===== config.mk =====
export PLATFORM = asap7
export DESIGN_NAME = memfifo_gearbox
export DESIGN_NICKNAME = d
export VERILOG_FILES = /design/src/rtl/memfifo_gearbox.sv
export SDC_FILE = /design/constraint.sdc
export NUM_CORES = 1
export LEC_CHECK = 0
export ABC_AREA = 0
export BUFFER_PORTS_ARGS = -buffer_cell BUFx2_ASAP7_75t_R
export CORE_MARGIN = 1
export CORE_UTILIZATION = 40
export CORNER = BC
export DETAILED_ROUTE_END_ITERATION = 8
export GPL_ROUTABILITY_DRIVEN = 0
export GPL_TIMING_DRIVEN = 1
export MAX_ROUTING_LAYER = M5
export PLACE_DENSITY = 0.59
export SYNTH_ARGS = -nofsm -noshare
export SYNTH_HDL_FRONTEND = slang
export SYNTH_SLANG_ARGS = --single-unit

===== constraint.sdc =====
# times in ps, capacitances in fF
create_clock -name ifclk -period 426 [get_ports ifclk]
set_input_delay 85.2 -clock ifclk [delete_from_list [all_inputs] [get_ports ifclk]]
set_output_delay 85.2 -clock ifclk [all_outputs]
set_load 1 [all_outputs]

===== src/rtl/memfifo_gearbox.sv =====
// memfifo_gearbox: width-converting glue between the EZ-USB port and a block-RAM FIFO.
// Write side packs RATIO USB words (LSW first) into one FIFO word, or substitutes a
// counter-pattern generator with a programmable rate. Read side unpacks FIFO words
// into USB words, lane 0 first.
//
// Handshakes: a USB-side word moves when valid & ready are both high at a rising edge
// of ifclk; valid never waits for ready, and a presented word/valid pair stays stable
// until it is taken. FIFO strobes are single-cycle requests gated by full/empty.
module memfifo_gearbox #(
    parameter int USB_W  = 16,
    parameter int FIFO_W = 32,
    parameter int DIV_W  = 4
) (
    input  logic              ifclk,
    input  logic              reset,
    input  logic [1:0]        mode,
    input  logic [DIV_W-1:0]  rate_div,
    input  logic [USB_W-1:0]  usb_do,
    input  logic              usb_do_valid,
    output logic              usb_do_ready,
    output logic [FIFO_W-1:0] fifo_di,
    output logic              fifo_wren,
    input  logic              fifo_full,
    input  logic [FIFO_W-1:0] fifo_do,
    output logic              fifo_rden,
    input  logic              fifo_empty,
    output logic [USB_W-1:0]  usb_di,
    output logic              usb_di_valid,
    input  logic              usb_di_ready,
    output logic [31:0]       wr_count
);

    localparam int RATIO = FIFO_W / USB_W;
    localparam int WC_W  = (RATIO > 1) ? $clog2(RATIO) : 1;
    localparam int RC_W  = $clog2(RATIO + 1);
    localparam logic [WC_W-1:0] LAST_LANE = WC_W'(RATIO - 1);
    localparam logic [RC_W-1:0] FULL_RCNT = RC_W'(RATIO);

    // write-side state
    logic [1:0]        mode_q;
    logic [WC_W-1:0]   wcnt;
    logic [DIV_W-1:0]  div;
    logic [FIFO_W-1:0] pack_q;
    logic [FIFO_W-1:0] out_q;
    logic              ov;
    logic [FIFO_W-1:0] gen;
    logic [31:0]       wr_cnt_q;

    // read-side state
    logic [FIFO_W-1:0] sr_q;
    logic [RC_W-1:0]   rcnt;
    logic              rp;

    // write-side combinational helpers
    logic              mode_chg;
    logic [WC_W-1:0]   wcnt_eff;
    logic [DIV_W-1:0]  div_eff;
    logic              out_free;
    logic              last_lane;
    logic              wr_accept;
    logic              gen_tick;
    logic              gen_load;
    logic              pack_load;
    logic [FIFO_W-1:0] pack_next;

    // A mode change restarts lane and divider counting in the very cycle it is seen,
    // so the first word accepted in the new mode already lands in lane 0.
    always_comb begin
        mode_chg  = (mode != mode_q);
        wcnt_eff  = mode_chg ? '0 : wcnt;
        div_eff   = mode_chg ? '0 : div;
        out_free  = ~ov | ~fifo_full;
        last_lane = (wcnt_eff == LAST_LANE);
        usb_do_ready = ~reset & (mode == 2'd0) & (~last_lane | out_free);
        wr_accept = usb_do_valid & usb_do_ready;
        pack_load = wr_accept & last_lane;
        gen_tick  = (mode == 2'd1) | ((mode == 2'd2) & (div_eff == rate_div));
        gen_load  = gen_tick & out_free;
        pack_next = pack_q;
        pack_next[int'(wcnt_eff) * USB_W +: USB_W] = usb_do;
    end

    assign fifo_di   = out_q;
    assign fifo_wren = ov & ~fifo_full;
    assign wr_count  = wr_cnt_q;

    // Write side: lane packing, generator, out register and write counter.
    always_ff @(posedge ifclk) begin
        if (reset) begin
            mode_q   <= 2'd0;
            wcnt     <= '0;
            div      <= '0;
            pack_q   <= '0;
            out_q    <= '0;
            ov       <= 1'b0;
            gen      <= '0;
            wr_cnt_q <= '0;
        end else begin
            mode_q <= mode;

            if (wr_accept) begin
                pack_q <= pack_next;
                wcnt   <= last_lane ? '0 : wcnt_eff + 1'b1;
            end else begin
                wcnt   <= wcnt_eff;
            end

            // Divider free-runs in mode 2 even while the out register is blocked;
            // a blocked tick simply leaves gen where it is.
            if (mode == 2'd2)
                div <= (div_eff == rate_div) ? '0 : div_eff + 1'b1;
            else
                div <= '0;

            if (pack_load) begin
                out_q <= pack_next;
                ov    <= 1'b1;
            end else if (gen_load) begin
                out_q <= gen;
                gen   <= gen + 1'b1;
                ov    <= 1'b1;
            end else if (fifo_wren) begin
                ov    <= 1'b0;
            end

            if (fifo_wren)
                wr_cnt_q <= wr_cnt_q + 32'd1;
        end
    end

    assign fifo_rden    = ~reset & (rcnt == '0) & ~rp & ~fifo_empty;
    assign usb_di       = sr_q[USB_W-1:0];
    assign usb_di_valid = (rcnt != '0);

    // Read side: fetch one FIFO word once all lanes are gone, then shift lanes out.
    always_ff @(posedge ifclk) begin
        if (reset) begin
            sr_q <= '0;
            rcnt <= '0;
            rp   <= 1'b0;
        end else begin
            rp <= fifo_rden;
            if (rp) begin
                sr_q <= fifo_do;
                rcnt <= FULL_RCNT;
            end else if (usb_di_ready && (rcnt != '0)) begin
                sr_q <= sr_q >> USB_W;
                rcnt <= rcnt - 1'b1;
            end
        end
    end

endmodule


# == After elaboration in Yosys (flattened, before gate mapping) ==
# Cells that the tools add are included.
# word_totals
word_cells,69
ff_bits,171
in_bits,60
output_inout_bits,84
# classes
n_mux,14
n_addsub,6
bitwise_logic,21
reduce_logical,10
eq_ne,4
shifts,2
# ops
cell,count
two-way mux 32 bit,4
"adder 32 x 1 -> 32 bit, second input constant",2
negator 5 -> 33 bit,1
"variable shift 16 x 33 -> 32 bit, first input constant",1
indexed part select 16 x 33 -> 32 bit,1
bitwise mux 32 bit,1
AND 1 bit,10
NOT 1 bit,8
two-way mux 1 bit,6
nonzero test 2 bit,3
"adder 4 x 1 -> 4 bit, second input constant",1
== test 4 bit,1
zero test 2 bit,2
two-way mux 2 bit,2
two-way mux 4 bit,1
bitwise OR 1 bit,3
nonzero test 3 bit,1
OR reduction 3 bit,1
"== test 2 x 1 -> 1 bit, second input constant",1
"== test 2 bit, second input constant",1
!= test 2 bit,1
AND reduction 2 bit,1
OR reduction 2 bit,1
"subtractor 2 x 1 -> 2 bit, second input constant",1
2 further kinds,2

# == Logic depth before layout (Yosys ltp) ==
# Gate-level depths: netlist of the first run.
# logic_depth
word_depth,9
ltp_mapped,10
depth_no_buf,6

# == Worst setup path after synthesis of the first run ==
# Ideal clock, no wire load.
# synth_path
path_type,input to register
start,in mode[1]
end,reg gen[20]
path_stages,9
t_required_ps,411.1
slack_ps,124.8
setup_time_ps,14.9
n_path_buf,3
arrival_ps,286.3
cell_sequence,BUFx2 -> XNOR2x2 -> OA31x2 -> OR5x1 -> OA21x2 -> BUFx3 -> BUFx3 -> OR3x4 -> AOI21x1
# synth_between
elab_chain_cells,9
elab_cells_between_ends,18
cone_classes,eq/ne (4); mux (2); bitwise (10); reduce/logical (2)
# synth_rtl
item,line_no,source
start: declaration,16,"input logic [1:0] mode,"
!= test 2 bit,69,mode_chg = (mode != mode_q);
two-way mux 1 bit,70,wcnt_eff = mode_chg ? '0 : wcnt;
NOT 1 bit,74,usb_do_ready = ~reset & (mode == 2'd0) & (~last_lane | out_free);
bitwise OR 1 bit,74,
AND 1 bit,74,
AND 1 bit,75,wr_accept = usb_do_valid & usb_do_ready;
AND 1 bit,76,pack_load = wr_accept & last_lane;
NOT 1 bit (no source line),-,
AND reduction 2 bit (no source line) *,-,
end signal: assignment,120,gen <= gen + 1'b1;
end: declaration,46,logic [FIFO_W-1:0] gen;
# Every way passes the cells marked *; elsewhere a longest branch is shown, timed or not.
# A chain may end at the register's enable or synchronous reset.

# == Worst setup path in the final report of the first run ==
# layout_path
start,reg mode_q[1]
end,reg out_q[16] (netlist: fifo_di[16])
# layout_between
elab_chain_cells,8
elab_cells_between_ends,18
cone_classes,add/sub (1); eq/ne (2); shift (2); mux (4); bitwise (8); reduce/logical (1)
# layout_rtl
item,line_no,source
start: declaration,40,logic [1:0] mode_q;
start signal: assignment,99,mode_q <= mode;
!= test 2 bit *,69,
branches (longest 7 deep; another with negator 5 -> 33 bit),-,
end signal: assignment,116,out_q <= pack_next;
end signal: assignment,119,out_q <= gen;
end: declaration,44,logic [FIFO_W-1:0] out_q;
# Mark *: on every way between the ends.

==> metrics.md, run 1 <==
| Metric | Value |
|---|---|
| Outcome | finished, final reports clean |
| CP max FO | 25 |
| FF+latch count, synth | 155 |
| FMAX | 3410 MHz |
| Crit-path leading delay family | simple AND/OR/NAND/NOR gates |
| Post-CTS Resized | 0 |
| Gr ovfl total | 0 |
| Synth Warn # | 1 |
| VDD IR max | 3.66 mV |
| Hold Crit Start | fifo_do[24] |
| Max clock buf depth | 2 |
| Placed inst area | 122 sq um |
| Worst Path Class, Setup | flop to flop |
| Commonest non-fill, non-tap cell in the layout | DFFHQNx1 |
| Ports | 144 |
| Buf/Inv on CP | 1 |
| Slew headroom | 48.5% |
| Vias in the first global route | 7332 |
| Routing usage on M3 | 14.4% |
| Cell count after synthesis | 888 |
| GR Util M4 | 2.14% |
| Hold Fails Final Rpt | 0 |
| Cts bufs inserted | 17 |
| Unique masters post-synth | 35 |
| Drt drc | 0 |
| H-tree Lvls | 4 |
| Area Growth Syn to Fin | 13.5% |
| Critical Path Max Stage Delay | 42 ps |
| Layout cell share with drive strength beyond 1 | 33.3% |
| TritonRoute pass-1 iters | 4 |
| Final period util | 68.9% |
| Worst Clk Skew | 7.95 ps |
| Data required time of the worst path | 477 ps |
| CTS tree | built |
| Post-CTS setup buffers | 0 |
| PwrDens | 9750 nW/um^2 |
| Mapped Area | 113 sq um |
| GRT busiest layer | M2 |
| M2 Usage GRT | 18.3% |
| WL final | 2240 um |
| Die height | 18.8 um |
| Slew Viols, Final | 0 |
| Ant diodes | 0 |
| Total power | 1.25 mW |
| Crit. End Element | flop |
| CTS sink cnt | 155 |
| Post-route cell area | 128 sq um |
| Core Region | 276 sq um |
| Final worst path period need | 294 ps |
| Die Width | 18.8 um |
| Most frequent cells in the layout | 155 x DFFHQNx1, 144 x BUFx2, 108 x INVx1 |
| First-pass GRT wire length | 3590 um |
| Launch point of the worst path | mode_q[1] |
| Hpwl dp | 1510 um |
| Port Buffers | 143 |
| Starting density of the core | 41.0% |
| Worst min-delay path class | input port to flop |
| Post-CTS Hold Buffers | 0 |
| DR iter-0 viols | 281 |
| Slowest stage cell, crit path | DFFHQNx1 |
| Clock tree root driver cell | BUFx4 |
| Largest net degree at the start of global routing | 100 |
| Crit path cell chain | XNOR2x2 -> OA31x2 -> OR5x1 -> OA21x2 -> BUFx3 -> OR4x1 -> NAND3x1 |
| Crit path arrival time | 344 ps |
| GRT Total Usage | 9.95% |
| Post-DR vias/cell | 7.08 |
| Lkg Pwr | 81.0 nW |
| Post-synth net total | 948 |
| Worst skew pair latency | 66 ps |
| Avg Inst Size Synth | 0.127 sq um |
| Drt wl/cell | 2.01 um |
| TNS Setup | 0 ps |
| Final ANT Viol Nets | 0 |
| Clock transition at the registers of the reported paths | 15 ps |
| Finish-stage setup viols | 0 |
| Routed vias | 7876 |
| Critical path launch point type | flop |
| Sequential area share after synthesis | 39.9% |
| Worst reg2reg path startpoint | mode_q[1] |
| Site row count | 61 |
| RSZ-0062 raised after global routing | false |
| # nets final | 1037 |
| Die area | 354 sq um |
| Slew @ Worst Pin | 165 ps |
| Max-cap violations | 0 |
-- worst reg2reg max path: cells and delay by family (launching register included) --
family | cells | stage delay [ps]
xor+xnor | 1 | 34
buf+inv | 1 | 51
simple gates | 3 | 90
flops | 1 | 42
compound gates | 2 | 62
-- power breakdown --
group | internal [mW] | leakage [nW] | switching (mW) | total, mW
clock network | 0.298 | 5.13 | 0.262 | 0.561
logic | 0.0535 | 50.4 | 0.0643 | 0.118
registers | 0.566 | 25.5 | 0.00917 | 0.575
-- sequential cells by signal, summed over array words and instances, names as in the netlist, 2 cells and up --
signal	count
sr_q	32
fifo_di	32
wr_count	32
mode_q	2
rcnt	2
div	4
pack_q	16
gen	32
-- cells in the mapped netlist --
cell type,count,area (sq um)
BUFx2,70,5.10
NOR2x1,20,1.75
OR3x1,51,4.46
OR2x4,1,0.117
AND5x1,2,0.233
OA31x2,4,0.875
AO221x1,9,1.31
AND4x1,16,1.63
INVx1,109,4.77
OA211x2,41,4.78
OR3x2,1,0.102
AND3x1,36,3.15
AOI211x1,2,0.350
OR5x1,13,1.52
OAI21x1,28,3.27
XOR2x2,3,0.481
DFFHQNx1,155,45.2
NAND3x1,20,3.21
NAND2x1,82,7.17
AO21x1,28,2.45
OR2x2,24,2.10
OR4x1,59,6.02
NOR3x1,4,0.642
BUFx3,8,0.700
AND2x2,41,3.59
BUFx6f,3,0.437
BUFx4f,1,0.117
OAI22x1,3,0.437
AOI21x1,21,2.45
OR3x4,6,0.787
AO31x2,1,0.233
AOI221x1,3,0.612
OR4x2,4,0.467
OA21x2,7,0.714
XNOR2x2,12,1.92
-- area by class of cell --
| type | instances | area [sq um] |
|---|---|---|
| Clock buffer | 20 | 4.11 |
| Inverter | 109 | 4.78 |
| Tap cell | 122 | 3.56 |
| Timing Repair Buffer | 152 | 11.5 |
| Fill cell | 1428 | 147 |
| Multi-Input combinational cell | 542 | 56.8 |
| Sequential cell | 155 | 45.2 |
| Clock inverter | 12 | 2.48 |
-- layer usage --
layer  wire, um  part of all wire [%]
M7            0                     0
M2          986                    44
M3         1050                    47
M4          123                   5.5
M6            0                     0
M5           80                   3.6
-- cell families (layout without fill, tap and decap cells) --
logic type,after synthesis,after routing,share of synthesized area [%]
AOI/OAI and AO/OA,147,147,15.4
and+or+nand+nor,380,380,32.7
xor gates and xnor gates,15,15,2.13
buffers and inverters,191,293,9.83
DFF,155,155,39.9
-- final timing paths --
path | endpoint | slack [ps] | cells past startpoint
hold / removal | sr_q[24] | 32 | 3
setup / recovery | fifo_di[16] | 132 | 7
setup reg to reg | fifo_di[16] | 132 | 7
hold reg to reg | gen[5] | 39 | 1
-- metrics by stage --
stage	hold WS, ps	util (%)	worst slack [ps]	cells
after global placement	39.3	44.2	80.2	1080
after global routing	29.3	46.6	128	1112
after floorplan	36.1	-	125	888
final	31.8	46.6	132	1112
after detailed placement	39.9	44.2	77.4	1080
after CTS	31.7	46.6	138	1112
No activity file was read; power rests on OpenSTA's default activity.
==> run 2, diff against run 1 <==
Settings changed: ABC_AREA 0 to 1, PLACE_DENSITY 0.59 to 0.61.
Clock period 426 ps to 270 ps, I/O delays scaled along.
==> run 2 against run 1 <==
  * Final area increased by 12%
  * Setup slack worse by 120 ps
  * Synthesized area grew 11%
  * Total power rose by 58%
  * Via count up 9.5%
  * Core utilization fell by 0.069 points
  * Clock-buffer cell count grew 6
  * Critical path depth rose by 1
  * Cell count increased by 19%
  * Register-to-register slack worse by 120 ps
  * Clock skew decreased by 1.9 ps
  * Largest power group unchanged
==> metrics.md, run 2 <==
| Metric | Value |
|---|---|
| Slew Viols, Final | 0 (unchanged) |
| Final period util | 96.9% |
| Crit path depth | 8 (+1) |
| Ant diodes | 0 (unchanged) |
| CP max FO | 3 (-88%) |
| Ys async rst share | 0% (unchanged) |
| Synth cell count leaders | 161 x INVx1, 155 x DFFHQNx1, 101 x NOR2x1 |
| TNS Setup | 0 ps (unchanged) |
| Gr ovfl total | 0 (unchanged) |
| CTS tree | built |
| Outcome | finished, final reports clean |
| Unique masters post-synth | 30 (-14%) |
| First-pass GRT wire length | 4050 um (+13%) |
| Post-route M2 wirelength | 1130 um (+14%) |
| PwrDens | 13800 nW/um^2 (+41%) |
| Slew @ Worst Pin | 118 ps (-46.9 ps) |
| # fillers | 1649 (+15%) |
| Data required time of the worst path | 216 ps (-261 ps) |
| Critical path launch point type | flop |
| M3 wire len | 1190 um (+13%) |
| Reg-to-reg endpoint | fifo_di[31] |
| Drt drc | 0 (unchanged) |
| Core Region | 310 sq um (+12%) |
| Yosys top cell by area | DFFHQNx1 |
| WL final | 2540 um (+13%) |
| Mapped Area | 126 sq um (+11%) |
| Top layer in use | M5 |
| Layout cell share with drive strength beyond 1 | 30.7% (-2.7 points) |
| Worst Clk Skew | 6.04 ps (-1.91 ps) |
| Synth Warn # | 1 (unchanged) |
| Routed vias | 8621 (+9.5%) |
| FF+latch count, synth | 155 (unchanged) |
| Finish-stage setup viols | 0 (unchanged) |
| Crit-path leading delay family | buffers and inverters |
| Hold Fails Final Rpt | 0 (unchanged) |
| RSZ-0062 raised after global routing | true |
| Final worst path period need | 262 ps |
| H-tree Lvls | 4 (unchanged) |
| Reg2reg path depth | 12 (+5) |
| Die Width | 19.7 um (+4.8%) |
| Cell count after synthesis | 1045 (+18%) |
| Sequential area share after synthesis | 35.9% (-4.0 points) |
| # nets final | 1242 (+20%) |
| Die height | 19.7 um (+4.8%) |
| Post-synth net total | 1105 (+17%) |
| Worst min-delay path class | input port to flop |
| Clock transition at the registers of the reported paths | 13 ps (-3 ps) |
| Max-cap violations | 0 (unchanged) |
| CTS sink cnt | 155 (unchanged) |
| Most frequent CP cell | BUFx3 |
| Ports | 144 (unchanged) |
| Worst skew pair latency | 65 ps (about the same) |
| Launch point of the worst path | mode_q[0] |
| Top cells by area, synth | DFFHQNx1 36%, AOI21x1 8.3%, NOR2x1 7.0% |
| Slew headroom | 63.2% (+15 points) |
| Hpwl dp | 1930 um (+27%) |
| Slowest stage cell, crit path | DFFHQNx1 |
| Synth top area share | 35.9% (-4.0 points) |
| Crit. End Element | primary output |
| Site row count | 65 (+6.6%) |
| TritonRoute pass-1 iters | 4 (unchanged) |
| Cts bufs inserted | 17 (unchanged) |
| Clock tree root driver cell | BUFx4 |
| Worst Path Class, Setup | flop to primary output |
| FMAX | 3820 MHz |
| Commonest non-fill, non-tap cell in the layout | INVx1 |
| VDD IR max | 4.92 mV (+34%) |
| Area Growth Syn to Fin | 14.6% |
| M4 Wirelength | 135 um (+9.8%) |
| Starting density of the core | 40.6% (-0.46 points) |
| Lkg Pwr | 91.6 nW (+13%) |
| Max clock buf depth | 2 (unchanged) |
| Vias in the first global route | 8326 (+14%) |
| Post-DR vias/cell | 6.52 (-8.0%) |
| Avg Inst Size Synth | 0.120 sq um (-5.6%) |
| Worst reg2reg path startpoint | mode_q[0] |
| Critical Path Max Stage Delay | 41 ps (about the same) |
| Top-count cell post-synth | INVx1 |
| Final ANT Viol Nets | 0 (unchanged) |
| Reg2Reg Setup Slack | 15 ps (-117 ps) |
| Hold slack | 6.59 ps (-25.2 ps) |
| DR iter-0 viols | 184 (-35%) |
| CP endpoint | usb_do_ready |
| Drt wl/cell | 1.92 um (-4.8%) |
| Die area | 389 sq um (+9.9%) |
| Port Buffers | 143 (unchanged) |
| Most frequent cells in the layout | 159 x INVx1, 154 x DFFHQNx1, 144 x BUFx2 |
| Primary FF master, synth | DFFHQNx1 |
| Buf/Inv on CP | 4 (+3) |
| Crit path arrival time | 208 ps (-137 ps) |
| GRT Total Usage | 10.6% (+0.60 points) |
| Crit path cell chain | XOR2x2 -> NAND2x2 -> BUFx3 -> NOR2x2 -> INVx2 -> OAI21x1 -> INVx1 -> BUFx3 |
| Largest net degree at the start of global routing | 57 (-43%) |
[run 2: cell count changes in the layout (fill, tap and decap cells not counted), sizes merged, moves of 21 or more]
cell | before | now
AND2 | 41 | 62
AND3 | 36 | 65
AO22 | 0 | 28
AOI21 | 21 | 90
BUF | 172 | 213
INV | 116 | 166
NOR2 | 20 | 105
OA21 | 7 | 48
OA211 | 41 | 1
OAI21 | 28 | 58
OR2 | 25 | 0
OR3 | 58 | 0
OR4 | 63 | 1
[run 2: timing repair]
| item | CTS | global route |
|---|---|---|
| setup buffers | 3 | 2 |
| setup endpoints to repair | 1 | 2 |
| pin swaps | 1 | 3 |
| resized for setup | 0 | 3 |
| hold buffers | 0 | 0 |
[run 2: cell families after synthesis]
kind of cell              after synthesis  synth area share (%)
buffers and inverters                 231                  10.1
and+or+nand+nor                       353                  25.9
AOI/OAI and AO/OA                     277                  24.4
xor gates and xnor gates               29                  3.71
DFF                                   155                  35.9
[run 2: routing by layer]
metal / vias up / track usage [%]
M4: 98 / 2.16
M7: - / -
M6: 0 / -
M1: 3605 / -
M5: 0 / 2.28
M2: 4587 / 19.1
M3: 331 / 15.9
[run 2: layout make-up]
type / count / area [sq um] / share of cell area (%)
Inverter: 162 / 7.13 / 4.94
Multi-Input combinational cell: 659 / 67.9 / 47.1
Tap cell: 130 / 3.79 / 2.63
Sequential cell: 155 / 45.2 / 31.4
Timing Repair Buffer: 187 / 15.0 / 10.4
Clock inverter: 4 / 0.292 / 0.202
Clock buffer: 26 / 4.88 / 3.39
[run 2: per-stage QoR]
step	instances	power, mW	instance area, sq um	setup slack [ps]	utilization [%]
CTS	1321	2.00	144	1.40	46.5
detailed placement	1288	1.17	139	5.39	44.7
global placement	1288	1.17	139	7.06	44.7
finish	1323	1.98	144	8.49	46.5
global route	1323	2.03	144	-1.15	46.5
floorplan	1045	1.12	126	28.9	-
[run 2: worst min path at each step]
stage            startpoint           end  slack [ps]  cells after the start
4_1_cts           usb_do[4]     pack_q[4]           4                      2
6_report          usb_do[2]     pack_q[2]           7                      2
3_3_place_gp    wr_count[9]   wr_count[9]          36                      1
3_5_place_dp   wr_count[12]  wr_count[12]          36                      1
5_1_grt          usb_do[15]    pack_q[15]           2                      2
2_1_floorplan  wr_count[12]  wr_count[12]          35                      1
[run 2: where the power goes]
| group | internal (mW) | leakage [nW] | switching [mW] |
|---|---|---|---|
| registers | 0.900 | 25.5 | 0.0137 |
| logic | 0.103 | 61.3 | 0.128 |
| clock network | 0.500 | 4.75 | 0.338 |
| total | 1.50 | 91.6 | 0.480 |
==> run 3, diff against run 2 <==
Settings changed: PLACE_DENSITY 0.61 to 0.59.
Clock period 270 ps to 330 ps, I/O delays scaled along.
==> run 3 against run 2 <==
  * Clock skew shrank 2.1 ps
  * Core utilization fell by 0.83 points
  * Final area decreased by 1.8%
  * Cell count shrank 2.3%
  * Wire length is 0.43% lower
  * Worst hold slack better by 12 ps
  * Critical endpoint unchanged
  * Highest routed layer unchanged
==> metrics.md, run 3 (synthesized netlist as in run 2, its figures left out) <==
| Metric | Value |
|---|---|
| Largest net degree at the start of global routing | 65 (+14%) |
| Ant diodes | 0 (unchanged) |
| Setup ws final | 42.3 ps (+33.8 ps) |
| Gr ovfl total | 0 (unchanged) |
| Post-route M2 wirelength | 1080 um (-3.9%) |
| Layout cell share with drive strength beyond 1 | 28.7% (-2.0 points) |
| Starting density of the core | 40.6% (unchanged) |
| Post-CTS setup buffers | 0 (-3) |
| FMAX | 3480 MHz |
| Max-cap violations | 0 (unchanged) |
| Post-DR vias/cell | 6.56 (+0.71%) |
| Part of the power in registers | 45.1% (-1.0 points) |
| Final period util | 87.2% |
| Die height | 19.7 um (unchanged) |
| Slew @ Worst Pin | 161 ps (+43.0 ps) |
| Hpwl dp | 1900 um (-1.5%) |
| Outcome | finished, final reports clean |
| CP max FO | 10 (+7) |
| Worst Path Class, Setup | flop to primary output |
| Final worst path period need | 288 ps |
| Drt drc | 0 (unchanged) |
| Port Buffers | 143 (unchanged) |
| Cts bufs inserted | 17 (unchanged) |
| Most frequent cells in the layout | 160 x INVx1, 155 x DFFHQNx1, 145 x BUFx2 |
| Worst min-delay path class | input port to flop |
| Hold Fails Final Rpt | 0 (unchanged) |
| First-pass GRT wire length | 4040 um (-0.17%) |
| Drt wl/cell | 1.95 um (+1.9%) |
| Final ANT Viol Nets | 0 (unchanged) |
| Max clock buf depth | 2 (unchanged) |
| Core Region | 310 sq um (unchanged) |
| Worst Clk Skew | 3.92 ps (-2.12 ps) |
| Worst skew pair latency | 63 ps (-2 ps) |
| Crit. End Element | primary output |
| M4 Wirelength | 133 um (-1.5%) |
| DR iter-0 viols | 107 (-42%) |
| P_int | 1.27 mW (-16%) |
| TNS Setup | 0 ps (unchanged) |
| Area Growth Syn to Fin | 12.6% |
| CTS sink cnt | 155 (unchanged) |
| Vias in the first global route | 8305 (-0.25%) |
| Slowest stage cell, crit path | DFFHQNx1 |
| Ports | 144 (unchanged) |
| Die Width | 19.7 um (unchanged) |
| Lkg Pwr | 88.1 nW (-3.8%) |
| Switch share | 23.4% (-0.84 points) |
| WL final | 2520 um (-0.43%) |
| # nets final | 1213 (-2.3%) |
| Die area | 389 sq um (unchanged) |
| Post-CTS Resized | 0 (unchanged) |
| Site row count | 65 (unchanged) |
| Top layer in use | M5 |
| PwrDens | 11700 nW/um^2 (-15%) |
| Clock power share | 43.9% (+1.6 points) |
| VDD IR max | 3.76 mV (-24%) |
| M3 wire len | 1220 um (+2.7%) |
| Critical path launch point type | flop |
| Slew Viols, Final | 0 (unchanged) |
| Switching power | 0.387 mW (-19%) |
| Worst slack, placed | 33.1 ps (+27.7 ps) |
| H-tree Lvls | 4 (unchanged) |
| Routed vias | 8485 (-1.6%) |
| Data required time of the worst path | 264 ps (+48 ps) |
| Finish-stage setup viols | 0 (unchanged) |
| Post-CTS Hold Buffers | 0 (unchanged) |
| Clock transition at the registers of the reported paths | 13 ps (about the same) |
| Clock tree root driver cell | BUFx4 |
| GRT Total Usage | 10.5% (-0.056 points) |
| RSZ-0062 raised after global routing | false |
| Gate power share | 11.0% (-0.7 points) |
| Critical Path Max Stage Delay | 42 ps (about the same) |
| Crit path arrival time | 222 ps (+14 ps) |
| TritonRoute pass-1 iters | 3 (-1) |
| Most frequent CP cell | INVx1 |
| Crit path cell chain | XOR2x2 -> NAND2x2 -> NOR2x2 -> INVx1 -> OAI21x1 -> INVx1 -> BUFx2 |
| Commonest non-fill, non-tap cell in the layout | INVx1 |
| Slew headroom | 49.7% (-13 points) |
| CTS tree | built |
[run 3: cell count changes in the layout (fill, tap and decap cells not counted)]
cell      delta
BUFx3       -24
BUFx6f       -6
BUFx4f       -2
BUFx12       +1
BUFx2        +1
BUFx24       +1
DFFHQNx1     +1
DFFHQNx2     -1
INVx1        +1
INVx2        -1
INVx3        -1
[run 3: worst paths after layout]
path                              startpoint      endpoint  slack [ps]  depth (start not counted)
worst min-delay path               usb_do[9]     pack_q[9]          19                          2
worst min register to register  wr_count[12]  wr_count[12]          37                          1
worst max register to register        gen[0]       gen[20]          65                          8
worst max-delay path               mode_q[0]  usb_do_ready          42                          7
[run 3: area by class of cell]
| cell class | count | area [sq um] |
|---|---|---|
| Inverter | 162 | 7.12 |
| Timing Repair Buffer | 158 | 12.1 |
| Sequential cell | 155 | 45.2 |
| Fill cell | 1688 | 168 |
| Tap cell | 130 | 3.79 |
| Clock buffer | 26 | 5.32 |
| Multi-Input combinational cell | 659 | 67.9 |
| Clock inverter | 3 | 0.219 |
[run 3: layer usage]
metal / GRT usage (%) / vias up
M6: - / 0
M1: - / 3547
M5: 2.32 / 0
M3: 16.3 / 278
M7: - / -
M2: 18.5 / 4568
M4: 2.05 / 92
[run 3: metrics by stage]
step / instance area (sq um) / total power, mW / hold slack [ps] / util (%) / cells
after floorplan: 126 / 0.914 / 35.1 / - / 1045
after global placement: 136 / 0.952 / 35.9 / 43.9 / 1264
after detailed placement: 136 / 0.952 / 36.4 / 43.9 / 1264
after CTS: 142 / 1.67 / 16.6 / 45.7 / 1293
after global routing: 142 / 1.69 / 13.9 / 45.7 / 1293
final: 142 / 1.65 / 18.9 / 45.7 / 1293
[run 3: power by group through the flow]
stage	sequential (mW)	clock (mW)	combinational [mW]
global route	0.747	0.755	0.193
CTS	0.746	0.737	0.185
global placement	0.768	0	0.184
finish	0.746	0.726	0.183
detailed placement	0.768	0	0.184
floorplan	0.767	0	0.147
[run 3: critical path: cells and delay by family, from the launching register on]
| kind | cells | cell delay (ps) |
|---|---|---|
| buffers and inverters | 3 | 38 |
| AND/OR/NAND/NOR | 2 | 40 |
| XOR/XNOR | 1 | 25 |
| flip-flops | 1 | 42 |
| AO/OA/AOI/OAI | 1 | 11 |
